[config.mk]
export PLATFORM = ihp-sg13g2
export DESIGN_NAME = multiplier_64
export DESIGN_NICKNAME = d
export VERILOG_FILES = /design/src/rtl/multiplier_64.sv
export SDC_FILE = /design/constraint.sdc
export NUM_CORES = 1
export LEC_CHECK = 0
export BUFFER_PORTS_ARGS = -buffer_cell sg13g2_buf_4
export CORE_MARGIN = 25
export CORE_UTILIZATION = 45
export CTS_CLUSTER_DIAMETER = 150
export DETAILED_ROUTE_END_ITERATION = 6
export PLACE_DENSITY = 0.73
export SETUP_SLACK_MARGIN = 0.5
export SYNTH_ARGS = -nofsm -noshare
export SYNTH_HDL_FRONTEND = slang
export SYNTH_SLANG_ARGS = --single-unit
[constraint.sdc]
create_clock -name clk -period 3.7 [get_ports clk]
set_input_delay 0.74 -clock clk [delete_from_list [all_inputs] [get_ports clk]]
set_output_delay 0.74 -clock clk [all_outputs]
set_load 0.05 [all_outputs]
[src/rtl/multiplier_64.sv]
// Iterative radix-4 Booth multiplier: WIDTH x WIDTH -> 2*WIDTH signed product, one Booth step per cycle.
// Optional MULTIPLIER_64_UNSIGNED_EN adds an is_unsigned port (operands widened by 2 bits, one extra step).
module multiplier_64 #(
   parameter int WIDTH = 64
) (
   input  logic                 clk,
   input  logic                 rst_n,
   input  logic                 start,
`ifdef MULTIPLIER_64_UNSIGNED_EN
   input  logic                 is_unsigned,
`endif
   input  logic [WIDTH-1:0]     a,
   input  logic [WIDTH-1:0]     b,
   output logic                 busy,
   output logic                 done,
   output logic [2*WIDTH-1:0]   prod
);

`ifdef MULTIPLIER_64_UNSIGNED_EN
   localparam int XW = WIDTH + 2;
`else
   localparam int XW = WIDTH;
`endif
   // Accumulator carries two guard bits so that -2A of the most negative operand cannot wrap.
   localparam int UW    = XW + 2;
   localparam int STEPS = XW / 2;
   localparam int CW    = $clog2(STEPS + 1);

   typedef enum logic [1:0] {
      IDLE = 2'd0,
      RUN  = 2'd1,
      DONE = 2'd2
   } state_t;

   state_t              state_q, state_d;
   logic [UW-1:0]       mcand_q, mcand_d;
   logic [UW-1:0]       upper_q, upper_d;
   logic [XW-1:0]       lower_q, lower_d;
   logic                ext_q, ext_d;
   logic [CW-1:0]       cnt_q, cnt_d;
   logic                busy_q, busy_d;
   logic                done_q, done_d;
   logic [2*WIDTH-1:0]  prod_q, prod_d;

   logic [XW-1:0]       a_ext, b_ext;
   logic [UW-1:0]       pp, sum;
   logic [UW+XW-1:0]    full;

`ifdef MULTIPLIER_64_UNSIGNED_EN
   always_comb begin
      a_ext = is_unsigned ? {2'b00, a} : {{2{a[WIDTH-1]}}, a};
      b_ext = is_unsigned ? {2'b00, b} : {{2{b[WIDTH-1]}}, b};
   end
`else
   always_comb begin
      a_ext = a;
      b_ext = b;
   end
`endif

   always_comb begin
      pp = '0;
      case ({lower_q[1:0], ext_q})
         3'b001, 3'b010: pp = mcand_q;
         3'b011:         pp = mcand_q << 1;
         3'b100:         pp = -(mcand_q << 1);
         3'b101, 3'b110: pp = -mcand_q;
         default:        pp = '0;
      endcase
      sum  = upper_q + pp;
      full = {upper_q, lower_q};
   end

   always_comb begin
      state_d = state_q;
      mcand_d = mcand_q;
      upper_d = upper_q;
      lower_d = lower_q;
      ext_d   = ext_q;
      cnt_d   = cnt_q;
      busy_d  = busy_q;
      done_d  = 1'b0;
      prod_d  = prod_q;
      case (state_q)
         IDLE: begin
            // The cycle carrying the done pulse is still part of the completing operation.
            if (start && !done_q) begin
               mcand_d = {{2{a_ext[XW-1]}}, a_ext};
               upper_d = '0;
               lower_d = b_ext;
               ext_d   = 1'b0;
               cnt_d   = '0;
               busy_d  = 1'b1;
               state_d = RUN;
            end
         end
         RUN: begin
            upper_d = {{2{sum[UW-1]}}, sum[UW-1:2]};
            lower_d = {sum[1:0], lower_q[XW-1:2]};
            ext_d   = lower_q[1];
            cnt_d   = cnt_q + 1'b1;
            if (cnt_q == CW'(STEPS - 1)) begin
               state_d = DONE;
            end
         end
         DONE: begin
            prod_d  = full[2*WIDTH-1:0];
            done_d  = 1'b1;
            busy_d  = 1'b0;
            state_d = IDLE;
         end
         default: state_d = IDLE;
      endcase
   end

   always_ff @(posedge clk or negedge rst_n) begin
      if (!rst_n) begin
         state_q <= IDLE;
      end else begin
         state_q <= state_d;
      end
   end

   always_ff @(posedge clk or negedge rst_n) begin
      if (!rst_n) begin
         mcand_q <= '0;
         upper_q <= '0;
         lower_q <= '0;
         ext_q   <= 1'b0;
         cnt_q   <= '0;
         busy_q  <= 1'b0;
         done_q  <= 1'b0;
         prod_q  <= '0;
      end else begin
         mcand_q <= mcand_d;
         upper_q <= upper_d;
         lower_q <= lower_d;
         ext_q   <= ext_d;
         cnt_q   <= cnt_d;
         busy_q  <= busy_d;
         done_q  <= done_d;
         prod_q  <= prod_d;
      end
   end

   assign busy = busy_q;
   assign done = done_q;
   assign prod = prod_q;

endmodule

-- Word-level counts from Yosys, hierarchy flattened
Index checks and enable logic that the tools add are counted.
Widths: inputs -> output; s select.
- output and inout port bits: 130
- input port bits: 131
- register bits after elaboration: 333
- logic and storage cells: 50
- eq/ne operators: 11
- muxes and demuxes: 15
- reduce and logical (&&, ||, !) cells: 11
- add/subtract/negate cells: 4
- operators with widths (operator ; number):
    $pmux 66 s4 ; 1
    $neg 66->66 ; 2
    $pmux 66 s2 ; 1
    $pmux 64 s2 ; 1
    $add 66x66->66 ; 1
    $mux 66 ; 1
    $mux 64 ; 1
    $pmux 6 s2 ; 1
    $eq 3x3->1 const B ; 3
    $reduce_and 2->1 ; 4
    $add 6x1->6 const B ; 1
    $eq 3x2->1 const B ; 2
    $eq 6x5->1 const B ; 1
    $mux 6 ; 1
    $mux 2 ; 2
    $ne 2x2->1 const B ; 2
    $pmux 1 s2 ; 2
    $pmux 2 s2 ; 1
    $reduce_bool 2->1 ; 2
    $reduce_or 2->1 ; 2
    $eq 3x1->1 const B ; 1
    $mux 1 ; 3
    $eq 2x1->1 const B ; 1
    $eq 2x2->1 const B ; 1
    other kinds (3) ; 3

-- Longest topological paths before layout
Gate-level depths: netlist of the first run.
- word-level depth: 5
- mapped depth: 30
- mapped depth without buffers: 21

-- Least setup slack after synthesis of the first run
OpenSTA, ideal clock, no wires.
- kind: flip-flop to flip-flop
- from: register mcand_q[31]
- to: register upper_q[62]
- clock period less this slack: 3.291 ns
- setup time: 0.128 ns
- cell stages (with the launch flop): 28
- data arrival time: 3.163 ns
- path slack: 0.409 ns
- cells stage by stage: dfrbpq_1 -> buf_4 -> nor4_2 -> buf_4 -> nand3_1 -> buf_4 -> nor4_1 -> buf_2 -> nand4_1 -> buf_2 -> nor3_2 -> mux2_1 -> or4_1 -> buf_1 -> xor2_1 -> nand2_1 -> or4_1 -> o21ai_1 -> a221oi_1 -> o21ai_1 -> a22oi_1 -> or2_1 -> a221oi_1 -> nand2b_2 -> a22oi_1 -> mux2_1 -> xnor2_1 -> o21ai_1
- longest elaborated chain between the ends: 4
- elaborated cells on any way between the ends: 5
- those cells by class: add/sub: 3; mux: 2
- ends and longest elaborated chain (item ; line ; RTL):
    start, declared ; 36 ; logic [UW-1:0] mcand_q, mcand_d;
    start signal, assigned ; 135 ; mcand_q <= mcand_d;
    $neg 66->66, on equally long branches ; 67, 66 ;
    $pmux 66 s4 * ; 63 ; case ({lower_q[1:0], ext_q})
    $add 66x66->66 * ; 70 ; sum = upper_q + pp;
    $pmux 66 s2 * ; 84 ; case (state_q)
    end signal, assigned ; 136 ; upper_q <= upper_d;
    end, declared ; 37 ; logic [UW-1:0] upper_q, upper_d;
Every way passes the cells marked *; elsewhere a longest branch is shown, timed or not.
A chain may end at the register's enable or synchronous reset.

-- Worst setup path in the final report of the first run
- from: register mcand_q[3]
- to: register upper_q[9]
Same word-level chain as after synthesis.

==> qor.csv, run 1 <==
stage,metric,value,unit
outcome,outcome,"finished, violations left",
outcome,failing checks,setup timing,
synthesis,Area contributors post-synth,"dfrbpq_1, o21ai_1, mux2_1",
timing,RSZ-0062 raised after global routing,true,
die,Die H,355.1,um
detailed_routing,1st-iter DRT viols,2278,
worst_hold_path,worst hold path class,reg2reg,
worst_setup_path,crit end category,flip-flop,
cells_and_area,post-route insts no fill,3748,
clocking,cts bufs inserted,51,
power,cell internal pwr,0.01560,W
die,DIE AREA,126100,um^2
worst_setup_path,Critical Path Sink,upper_q[9],
synthesis,Ys Warns,1,
timing,worst clock skew,16.33,ps
detailed_routing,Detail Route Antenna Nets,0,
cells_and_area,multi-input logic area,22070,um^2
global_routing,GRT Overall Usage,0.1120,
detailed_routing,via count,25257,
clocking,clock latency on the worst-skew pair,290,ps
synthesis,Most used DFF post-synth,dfrbpq_1,
timing,Final Hold Fails,0,
timing,min cycle time layout,4065,ps
cells_and_area,Ant. Diodes,0,
clocking,clk slew on worst S/H paths,20,ps
cells_and_area,Storage cell area,16230,um^2
die,Initial Utilization,0.4553,
worst_setup_path,most frequent CP cell,buf_1,
cells_and_area,# fillers,4791,
timing,Final Max Slew Viols,0,
detailed_routing,routed vias/inst,6.739,
synthesis,most instantiated cells after synthesis,"dfrbpq_1, o21ai_1, nand2_1",
clocking,Sink Count,331,
placed_design,gpl congestion,0.5926,
timing,Worst-Margin Slew,399.9,ps
worst_hold_path,hold path startpoint,prod[108],
power,Gate power share,0.566,
detailed_routing,drt drc,0,
placed_design,DPL Wire Length,86.05,mm
synthesis,synthesized flop and latch total,331,
die,die width,355.1,um
global_routing,vias in the first global route,23789,
synthesis,most common cell in the netlist,dfrbpq_1,
power,Switching Power,0.009949,W
power,Seq pwr share,0.301,
global_routing,pin count of the biggest net entering global routing,9,
worst_setup_path,R2R Path Start,mcand_q[3],
global_routing,Overflow after GRT,0,
synthesis,"Distinct cells, synth",35,
timing,Final WS setup,-365.2,ps
timing,max-fanout violation count,0,
die,Tap Count,0,
detailed_routing,DRT Pass-1 Iters,5,
power,Leak,2865,nW
synthesis,Syn Nets,3079,
timing,Rel. slew slack,0.8405,
worst_setup_path,CP peak stage delay,220,ps
clocking,CTS tree,done,
synthesis,Yosys top cell by area,dfrbpq_1,
cells_and_area,Final Util,0.5731,
synthesis,Mean Syn Cell Area,14.21,um^2
detailed_routing,DR WL/cell,31.00,um
worst_setup_path,critical path peak fanout,5,
power,PD cells,484.5,nW/um^2
cells_and_area,fraction of layout cells with a size suffix above 1,0.1596,
worst_setup_path,WP data required,3870,ps
run,max-cap violations,0,
placed_design,IO buf count,260,
die,I/O pin count,261,
worst_setup_path,Startpoint Class,flip-flop,
detailed_routing,Post-Route WL,116.2,mm
timing,fin crit share,1.099,
worst_setup_path,CP startpoint,mcand_q[3],
synthesis,sequential fraction of the synthesis area,0.3870,
synthesis,Yosys top cell area share,0.3870,
clocking,number of H-tree levels,3,
worst_setup_path,flop2flop setup slack,-370,ps
synthesis,Cells after Synth,2948,
worst_setup_path,R2R Path End,upper_q[9],
die,row count,80,
clocking,Root Driver,buf_16,
cells_and_area,final non-filler cell area,52740,um^2
power,Clk pwr share,0.133,
die,Core Box Area,92030,um^2
power,switching portion of total power,0.3894,
worst_setup_path,cell count of the worst reg-to-reg path,44,
clocking,largest buffer count on any clock path,3,
timing,Setup Viol. Count Final,16,
power,worst vdd ir,12.34,mV
placed_design,placed cell areas,46980,um^2
placed_design,DP Cell Count,3406,
timing,fmax,246.0,MHz
worst_setup_path,worst setup path class,reg2reg,
global_routing,initial antenna violation count,0,
synthesis,Mapped Area,41900,um^2
worst_setup_path,crit path max-delay cell type,o21ai_1,
cells_and_area,Final #Nets,3874,
timing,hold_ws,283.9,ps
cells_and_area,synthesis-to-finish area growth,25.86,%
global_routing,first-pass GRT wire length,169.0,mm
worst_setup_path,crit path DAT,4230,ps
-- registers in the layout, indices dropped and copies added (netlist names) --
signal and count:
lower_q 64, mcand_q 64, prod 128, state_q 2, ext_q 1, upper_q 64
cnt_q 6, busy 1, done 1
-- routing by layer --
| layer | GRT usage | routed length, um | vias up | share of wire |
|---|---|---|---|---|
| Metal4 | 0.01258 | 12060 | 38 | 0.10 |
| Metal2 | 0.2514 | 49290 | 11488 | 0.42 |
| Metal3 | 0.1906 | 54690 | 1750 | 0.47 |
| Metal5 | 0 | 160 | - | 0.0014 |
| Metal1 | - | - | 11981 | - |
-- worst min-delay path by stage --
| stage | to | slack [ps] | depth (start not counted) |
|---|---|---|---|
| floorplan | state_q[1] | 260 | 1 |
| global placement | state_q[1] | 270 | 1 |
| detailed placement | prod[101] | 280 | 2 |
| CTS | prod[101] | 290 | 2 |
| global route | prod[125] | 300 | 2 |
| finish | prod[108] | 280 | 2 |
-- per-stage QoR --
step | power, W | setup slack, ps | setup TNS [ps]
final | 0.02555 | -365.2 | -1916
after floorplan | 0.01576 | 478.7 | 0
after detailed placement | 0.01903 | -8.117 | -8.117
after global placement | 0.01858 | -8.295 | -8.295
after global routing | 0.02690 | -450.8 | -5967
after CTS | 0.02362 | 230.0 | 0
-- cell usage in the layout (no fill, tap or decap), types with 18 or more instances in the layout --
| cell | instances |
|---|---|
| buf_1 | 678 |
| nand4_1 | 52 |
| buf_8 | 40 |
| buf_2 | 127 |
| mux2_1 | 147 |
| a21o_1 | 40 |
| or2_1 | 40 |
| a221oi_1 | 69 |
| o21ai_1 | 317 |
| nor2b_1 | 50 |
| nor3_1 | 48 |
| dfrbpq_1 | 324 |
| nor4_1 | 24 |
| xnor2_1 | 102 |
| a22oi_1 | 121 |
| inv_1 | 141 |
| xor2_1 | 42 |
| nand2_1 | 294 |
| nor2_1 | 148 |
| and2_1 | 106 |
| buf_4 | 272 |
| or3_1 | 19 |
| a21oi_2 | 25 |
| a21oi_1 | 189 |
| buf_16 | 59 |
| nand3b_1 | 18 |
| nand2b_1 | 49 |
| nand3_1 | 90 |
-- area by class of cell --
cell class | instances | share of cell area
inverters | 145 | 0.01510
clock buffers | 58 | 0.04989
multi-input cells | 2096 | 0.4185
flip-flops and latches | 331 | 0.3077
repair buffers | 1118 | 0.2088
-- worst max-delay path, delay by kind of cell (launching register included) --
family | cells | cell delay [ps]
AO/OA/AOI/OAI | 2 | 290
buffers and inverters | 36 | 2760
flip-flops | 1 | 190
XOR/XNOR | 2 | 300
AND/OR/NAND/NOR | 4 | 390
-- power groups by stage --
stage	combinational [W]	sequential [W]	clock [W]
2_1_floorplan	0.00840	0.00736	0
3_3_place_gp	0.0110	0.00761	0
3_5_place_dp	0.0114	0.00766	0
4_1_cts	0.0126	0.00764	0.00341
5_1_grt	0.0156	0.00779	0.00354
6_report	0.0145	0.00768	0.00340
-- cells by family (layout without fill, tap and decap cells) --
group,Yosys count,in the layout,synth area share
buf+inv,521,1321,0.09506
xor+xnor,144,144,0.04989
mux,147,147,0.06366
compound gates,762,762,0.1832
simple gates,1043,1043,0.2212
flops,331,331,0.3870
-- timing repair --
action	4_1_cts	5_1_grt
gates resized for setup	77	139
pin swaps	103	108
setup endpoints to repair	29	54
hold buffers	0	0
setup buffers	227	57
(Power assumes the default switching activity.)
==> inputs of run 2 (changes only) <==
--- a/config.mk
+++ b/config.mk
@@ -5,12 +5,13 @@
 export SDC_FILE = /design/constraint.sdc
 export NUM_CORES = 1
 export LEC_CHECK = 0
+export ABC_AREA = 1
 export BUFFER_PORTS_ARGS = -buffer_cell sg13g2_buf_4
 export CORE_MARGIN = 25
 export CORE_UTILIZATION = 45
 export CTS_CLUSTER_DIAMETER = 150
 export DETAILED_ROUTE_END_ITERATION = 6
-export PLACE_DENSITY = 0.73
+export PLACE_DENSITY = 0.74
 export SETUP_SLACK_MARGIN = 0.5
 export SYNTH_ARGS = -nofsm -noshare
 export SYNTH_HDL_FRONTEND = slang
==> run 2 against run 1 <==
Net effect: the run still ends with setup timing unresolved; via count down 20%; critical path type unchanged; count of clock-buffer cells in the layout is the same; routed wire length decreased by 24%; first-iteration DRC count down 41%; critical path depth increased by 15; register-to-register slack worse by 540 ps.
==> qor.csv, run 2 <==
stage,metric,value,unit,change
outcome,failing checks,setup timing,,
cells_and_area,max FFs per register,128,,unchanged
timing,max-fanout violation count,0,,unchanged
detailed_routing,Post-Route WL,87.99,mm,-24%
synthesis,"Distinct cells, synth",36,,+2.9%
worst_setup_path,CP peak stage delay,180,ps,-40 ps
timing,hold_ws,292.2,ps,+8.308 ps
clocking,Sink Count,331,,unchanged
placed_design,pre-CTS worst setup slack,-339.0,ps,-330.9 ps
worst_setup_path,Worst Path Buf+Inv,47,,+31%
cells_and_area,fraction of layout cells with a size suffix above 1,0.1918,,+0.03225
die,Core Box Area,76690,um^2,-17%
placed_design,DPL Wire Length,65.73,mm,-24%
cells_and_area,"commonest cells after routing, fill and taps aside","buf_1, nor2_1, a21oi_1, dfrbpq_1, inv_1",,
detailed_routing,via count,20194,,-20%
detailed_routing,drt drc,0,,unchanged
clocking,CTS tree,done,,
detailed_routing,routed vias/inst,5.869,,-13%
cells_and_area,Storage cell area,16220,um^2,about the same
detailed_routing,Metal3 WL post-DR,36.28,mm,-34%
synthesis,Ys Warns,1,,unchanged
die,I/O pin count,261,,unchanged
placed_design,IO buf count,260,,unchanged
detailed_routing,wire length on Metal2,45.89,mm,-6.9%
outcome,outcome,"finished, violations left",,
timing,min cycle time layout,4608,ps,+543.1 ps
synthesis,Area contributors post-synth,"dfrbpq_1, a21oi_1, nor2_1",,
timing,Final WS setup,-908.3,ps,-543.1 ps
synthesis,multiplexer share of the synthesized area,0.008838,,-0.05482
worst_setup_path,critical path peak fanout,3,,-2
detailed_routing,DR WL/cell,25.57,um,-18%
detailed_routing,DRT Pass-1 Iters,5,,unchanged
synthesis,Yosys top cell area share,0.4646,,+0.07762
placed_design,gpl congestion,0.5520,,-6.9%
timing,RSZ-0062 raised after global routing,true,,
worst_setup_path,crit path max-delay cell type,dfrbpq_2,,
synthesis,Most used DFF post-synth,dfrbpq_1,,
synthesis,synthesized flop and latch total,331,,unchanged
global_routing,GRT Overall Usage,0.1029,,-0.009037
worst_hold_path,worst hold path class,reg2reg,,
cells_and_area,# fillers,3969,,-17%
worst_setup_path,Startpoint Class,flip-flop,,
global_routing,first-pass GRT wire length,134.1,mm,-21%
synthesis,Mapped Area,34900,um^2,-17%
synthesis,Cells after Synth,2577,,-13%
global_routing,vias in the first global route,19992,,-16%
cells_and_area,synthesis-to-finish area growth,32.39,%,
clocking,clock latency on the worst-skew pair,280,ps,about the same
synthesis,post-synthesis simple-gate area fraction,0.2536,,+0.03235
synthesis,Syn Nets,2708,,-12%
placed_design,DP Cell Count,3145,,-7.7%
clocking,number of H-tree levels,3,,unchanged
timing,Rel. slew slack,0.8129,,-0.02757
worst_setup_path,crit end category,flip-flop,,
clocking,cts bufs inserted,51,,unchanged
synthesis,largest family of logic cells by synthesized area,simple AND/OR/NAND/NOR gates,,
synthesis,most instantiated cells after synthesis,"nor2_1, a21oi_1, nand2_1",,
die,Tap Count,0,,unchanged
clocking,clk slew on worst S/H paths,30,ps,about the same
cells_and_area,Ant. Diodes,0,,unchanged
placed_design,placed cell areas,40860,um^2,-13%
timing,Setup Viol. Count Final,29,,+13
clocking,largest buffer count on any clock path,3,,unchanged
cells_and_area,post-route insts no fill,3441,,-8.2%
cells_and_area,multi-input logic area,16440,um^2,-26%
global_routing,Overflow after GRT,0,,unchanged
die,Die H,328.5,um,-7.5%
clocking,Root Driver,buf_16,,
die,row count,73,,-8.8%
global_routing,initial antenna violation count,0,,unchanged
detailed_routing,1st-iter DRT viols,1338,,-41%
timing,Final Max Slew Viols,0,,unchanged
cells_and_area,"commonest non-fill, non-tap cell in the layout",buf_1,,
timing,fin crit share,1.245,,+0.1468
timing,worst clock skew,12.05,ps,-4.277 ps
synthesis,Mean Syn Cell Area,13.54,um^2,-4.7%
synthesis,XOR/XNOR share of the synthesized area,0.02371,,-0.02618
die,DIE AREA,107900,um^2,-14%
timing,Worst-Margin Slew,469.0,ps,+69.14 ps
worst_setup_path,WP data required,3840,ps,-30 ps
synthesis,Yosys top cell by area,dfrbpq_1,,
synthesis,Compound-Gate Fraction of Synth Area,0.1635,,-0.01964
detailed_routing,routed wl Metal4,5.791,mm,-52%
die,die width,328.5,um,-7.5%
synthesis,sequential fraction of the synthesis area,0.4646,,+0.07762
worst_setup_path,crit path DAT,4750,ps,+520 ps
synthesis,most common cell in the netlist,nor2_1,,
cells_and_area,Final #Nets,3567,,-7.9%
detailed_routing,Detail Route Antenna Nets,0,,unchanged
global_routing,pin count of the biggest net entering global routing,9,,unchanged
run,max-cap violations,0,,unchanged
worst_setup_path,most frequent CP cell,buf_1,,
timing,Final Hold Fails,0,,unchanged
worst_setup_path,worst setup path class,reg2reg,,
die,Initial Utilization,0.4551,,about the same
timing,fmax,217.0,MHz,-12%
cells_and_area,final non-filler cell area,46210,um^2,-12%
worst_setup_path,Top delay family on crit path,buffers and inverters,,
## run 2: final timing paths
kind                            startpoint          end  slack (ps)  cells past startpoint
worst max-delay path            mcand_q[1]   upper_q[5]        -910                     59
worst min-delay path              cnt_q[5]   state_q[1]         290                      1
worst max register to register  mcand_q[1]   upper_q[5]        -910                     59
worst min register to register    cnt_q[5]   state_q[1]         290                      1
max in group asynchronous            rst_n  upper_q[53]        2030                      5
min in group asynchronous            rst_n     prod[74]         660                      1
## run 2: logic make-up after synthesis
| group | count (synthesis) |
|---|---|
| XOR/XNOR | 57 |
| buffers and inverters | 446 |
| AND/OR/NAND/NOR | 1113 |
| multiplexers | 17 |
| flip-flops | 331 |
| AO/OA/AOI/OAI | 613 |
## run 2: per-layer routing
| metal | up-vias | share of wire | global-route usage |
|---|---|---|---|
| Metal1 | 10299 | - | - |
| Metal2 | 9101 | 0.52 | 0.2592 |
| Metal3 | 786 | 0.41 | 0.1562 |
| Metal4 | 8 | 0.066 | 0.007349 |
| Metal5 | - | 0.00040 | 0 |
## run 2: layout make-up
class / instances / area share
Clock buffer: 58 / 0.05694
Inverter: 282 / 0.03389
Multi-Input combinational cell: 1800 / 0.3558
Sequential cell: 331 / 0.3510
Timing Repair Buffer: 970 / 0.2023
## run 2: timing repair
action	in CTS	in global routing
hold buffers	0	0
endpoints found under the setup margin	32	48
setup buffers	203	35
cloned	0	0
pin swaps	55	37
resized for setup	127	117
hold endpoints to repair	0	0
## run 2: per-stage QoR
stage / TNS [ps] / utilization
2_1_floorplan: -2484 / -
3_3_place_gp: -1588 / 0.5328
3_5_place_dp: -3139 / 0.5328
4_1_cts: -3578 / 0.5922
5_1_grt: -21530 / 0.6025
6_report: -13480 / 0.6025
Power of run 2 is not shown: default switching activity piles up to over one toggle a cycle in this logic, so the estimate is an artifact.
==> inputs of run 3 (changes only) <==
--- a/config.mk
+++ b/config.mk
@@ -7,11 +7,13 @@
 export LEC_CHECK = 0
 export ABC_AREA = 1
 export BUFFER_PORTS_ARGS = -buffer_cell sg13g2_buf_4
+export CELL_PAD_IN_SITES_DETAIL_PLACEMENT = 2
+export CELL_PAD_IN_SITES_GLOBAL_PLACEMENT = 2
 export CORE_MARGIN = 25
-export CORE_UTILIZATION = 45
+export CORE_UTILIZATION = 37
 export CTS_CLUSTER_DIAMETER = 150
 export DETAILED_ROUTE_END_ITERATION = 6
-export PLACE_DENSITY = 0.74
+export PLACE_DENSITY = 0.91
 export SETUP_SLACK_MARGIN = 0.5
 export SYNTH_ARGS = -nofsm -noshare
 export SYNTH_HDL_FRONTEND = slang
==> run 3 against run 2 <==
Net effect: the flow still finishes with violations (setup timing); core utilization shrank 10 points; sequential cell count unchanged; count of clock-buffer cells in the layout is the same; first-iteration DRC count increased by 31%; setup slack worse by 360 ps; clock skew is essentially flat; non-clock buffer count is 52 lower; global-route usage up 1.6 points; worst hold slack improved by 9.3 ps; routed wire length rose by 49%; maximum frequency down 7.2%; die area is 18% higher; critical path type unchanged; largest cell class unchanged.
==> qor.csv, run 3 (synthesized netlist as in run 2, its figures left out) <==
stage,metric,value,unit,change
placed_design,DPL Wire Length,85.37,mm,+30%
worst_setup_path,Startpoint Class,flip-flop,,
worst_setup_path,WP data required,3820,ps,-20 ps
die,I/O pin count,261,,unchanged
timing,Rel. slew slack,0.7501,,-0.06282
worst_setup_path,R2R Path Start,mcand_q[2],,
detailed_routing,Detail Route Antenna Nets,0,,unchanged
global_routing,pin count of the biggest net entering global routing,9,,unchanged
clocking,number of H-tree levels,3,,unchanged
clocking,CTS tree,done,,
detailed_routing,via count,22355,,+11%
timing,RSZ-0062 raised after global routing,true,,
cells_and_area,synthesis-to-finish area growth,32.08,%,
clocking,Root Driver,buf_16,,
cells_and_area,Storage cell area,16220,um^2,about the same
cells_and_area,# fillers,5996,,+51%
worst_setup_path,cell count of the worst reg-to-reg path,39,,-34%
die,Die H,357.1,um,+8.7%
placed_design,DP Cell Count,3180,,+1.1%
clocking,cts bufs inserted,51,,unchanged
detailed_routing,DR WL/cell,38.73,um,+51%
global_routing,initial antenna violation count,0,,unchanged
detailed_routing,routed vias/inst,6.596,,+12%
clocking,largest buffer count on any clock path,3,,unchanged
global_routing,Overflow after GRT,0,,unchanged
cells_and_area,post-route insts no fill,3389,,-1.5%
worst_setup_path,crit path max-delay cell type,nand4_1,,
timing,fin crit share,1.343,,+0.09717
worst_hold_path,hold path startpoint,cnt_q[3],,
cells_and_area,"commonest non-fill, non-tap cell in the layout",buf_1,,
cells_and_area,max FFs per register,128,,unchanged
global_routing,GRT Overall Usage,0.1194,,+0.01643
die,Tap Count,0,,unchanged
timing,fmax,201.3,MHz,-7.2%
worst_hold_path,WHS Endpoint,cnt_q[3],,
clocking,Post-CTS Hold Buffers,0,,unchanged
detailed_routing,drt drc,0,,unchanged
die,row count,80,,+9.6%
timing,Setup Viol. Count Final,32,,+10%
outcome,outcome,"finished, violations left",,
worst_setup_path,R2R Path End,upper_q[57],,
die,Core Box Area,92610,um^2,+21%
die,DIE AREA,127500,um^2,+18%
cells_and_area,fraction of layout cells with a size suffix above 1,0.2154,,+0.02360
placed_design,IO buf count,260,,unchanged
timing,Final WS setup,-1268,ps,-359.5 ps
outcome,failing checks,setup timing,,
timing,Final Hold Fails,0,,unchanged
clocking,clock latency on the worst-skew pair,290,ps,about the same
worst_setup_path,most frequent CP cell,nand2_2,,
worst_setup_path,crit path DAT,5090,ps,+340 ps
timing,max-fanout violation count,0,,unchanged
cells_and_area,Final #Nets,3515,,-1.5%
worst_setup_path,crit end category,flip-flop,,
detailed_routing,1st-iter DRT viols,1756,,+31%
timing,Worst-Margin Slew,626.5,ps,+157.5 ps
cells_and_area,"commonest cells after routing, fill and taps aside","buf_1, nor2_1, a21oi_1, dfrbpq_1",,
worst_setup_path,worst setup path class,reg2reg,,
clocking,Sink Count,331,,unchanged
global_routing,first-pass GRT wire length,177.4,mm,+32%
detailed_routing,Post-Route WL,131.2,mm,+49%
worst_setup_path,critical path peak fanout,3,,unchanged
die,die width,357.1,um,+8.7%
worst_hold_path,worst hold path class,reg2reg,,
detailed_routing,DRT Pass-1 Iters,5,,unchanged
clocking,clk slew on worst S/H paths,30,ps,about the same
cells_and_area,multi-input logic area,16670,um^2,+1.4%
timing,Final Max Slew Viols,0,,unchanged
worst_setup_path,CP peak stage delay,230,ps,+50 ps
worst_hold_path,hold depth,1,,unchanged
placed_design,gpl congestion,0.5534,,+0.25%
timing,min cycle time layout,4968,ps,+359.5 ps
cells_and_area,Ant. Diodes,0,,unchanged
global_routing,vias in the first global route,22222,,+11%
run,max-cap violations,0,,unchanged
worst_setup_path,flop2flop setup slack,-1270,ps,-360 ps
cells_and_area,Final Util,0.4978,,-0.1047
timing,worst clock skew,12.48,ps,+0.4288 ps
die,Initial Utilization,0.3769,,-0.07822
## run 3: worst max-delay path by stage
stage	from	endpoint	slack (ps)	cells past startpoint
CTS	mcand_q[0]	upper_q[64]	-540	40
detailed placement	mcand_q[0]	upper_q[62]	-490	39
global route	mcand_q[2]	upper_q[64]	-1510	42
floorplan	mcand_q[1]	upper_q[64]	-490	45
finish	mcand_q[2]	upper_q[57]	-1270	39
global placement	mcand_q[0]	upper_q[61]	-230	41
## run 3: stage by stage
step           hold WS, ps  setup TNS, ps  setup WS [ps]  area (um^2)
5_1_grt              308.5         -32390          -1513        46100
3_3_place_gp         263.4          -1961         -233.8        41140
3_5_place_dp         279.3          -6119         -485.9        41140
6_report             301.5         -24420          -1268        46100
2_1_floorplan        255.4          -2484         -487.0        35080
4_1_cts              291.8          -7124         -544.9        44760
## run 3: final cells by class
type                    instances  share of cell area
flip-flops and latches        331              0.3519
multi-input cells            1800              0.3615
clock buffers                  58             0.05707
repair buffers                918              0.1951
inverters                     282             0.03444
## run 3: per-layer routing
metal	wire, um	GRT usage	vias up
Metal1	-	-	10207
Metal2	70440	0.3081	11190
Metal3	53240	0.1798	938
Metal4	7308	0.002614	20
Metal5	262	0	-
## run 3: repair_timing
item                       4_1_cts  5_1_grt
pin swaps                       51       85
resized for setup              129      178
setup buffers                   68       83
setup endpoints to repair       37       43
## run 3: worst max-delay path, delay by kind of cell, from the launching register on
family	cells	cell delay, ps
AO/OA/AOI/OAI	5	650
buffers and inverters	7	720
flip-flops	1	190
AND/OR/NAND/NOR	27	3250
Power of run 3 is left out for the same reason.
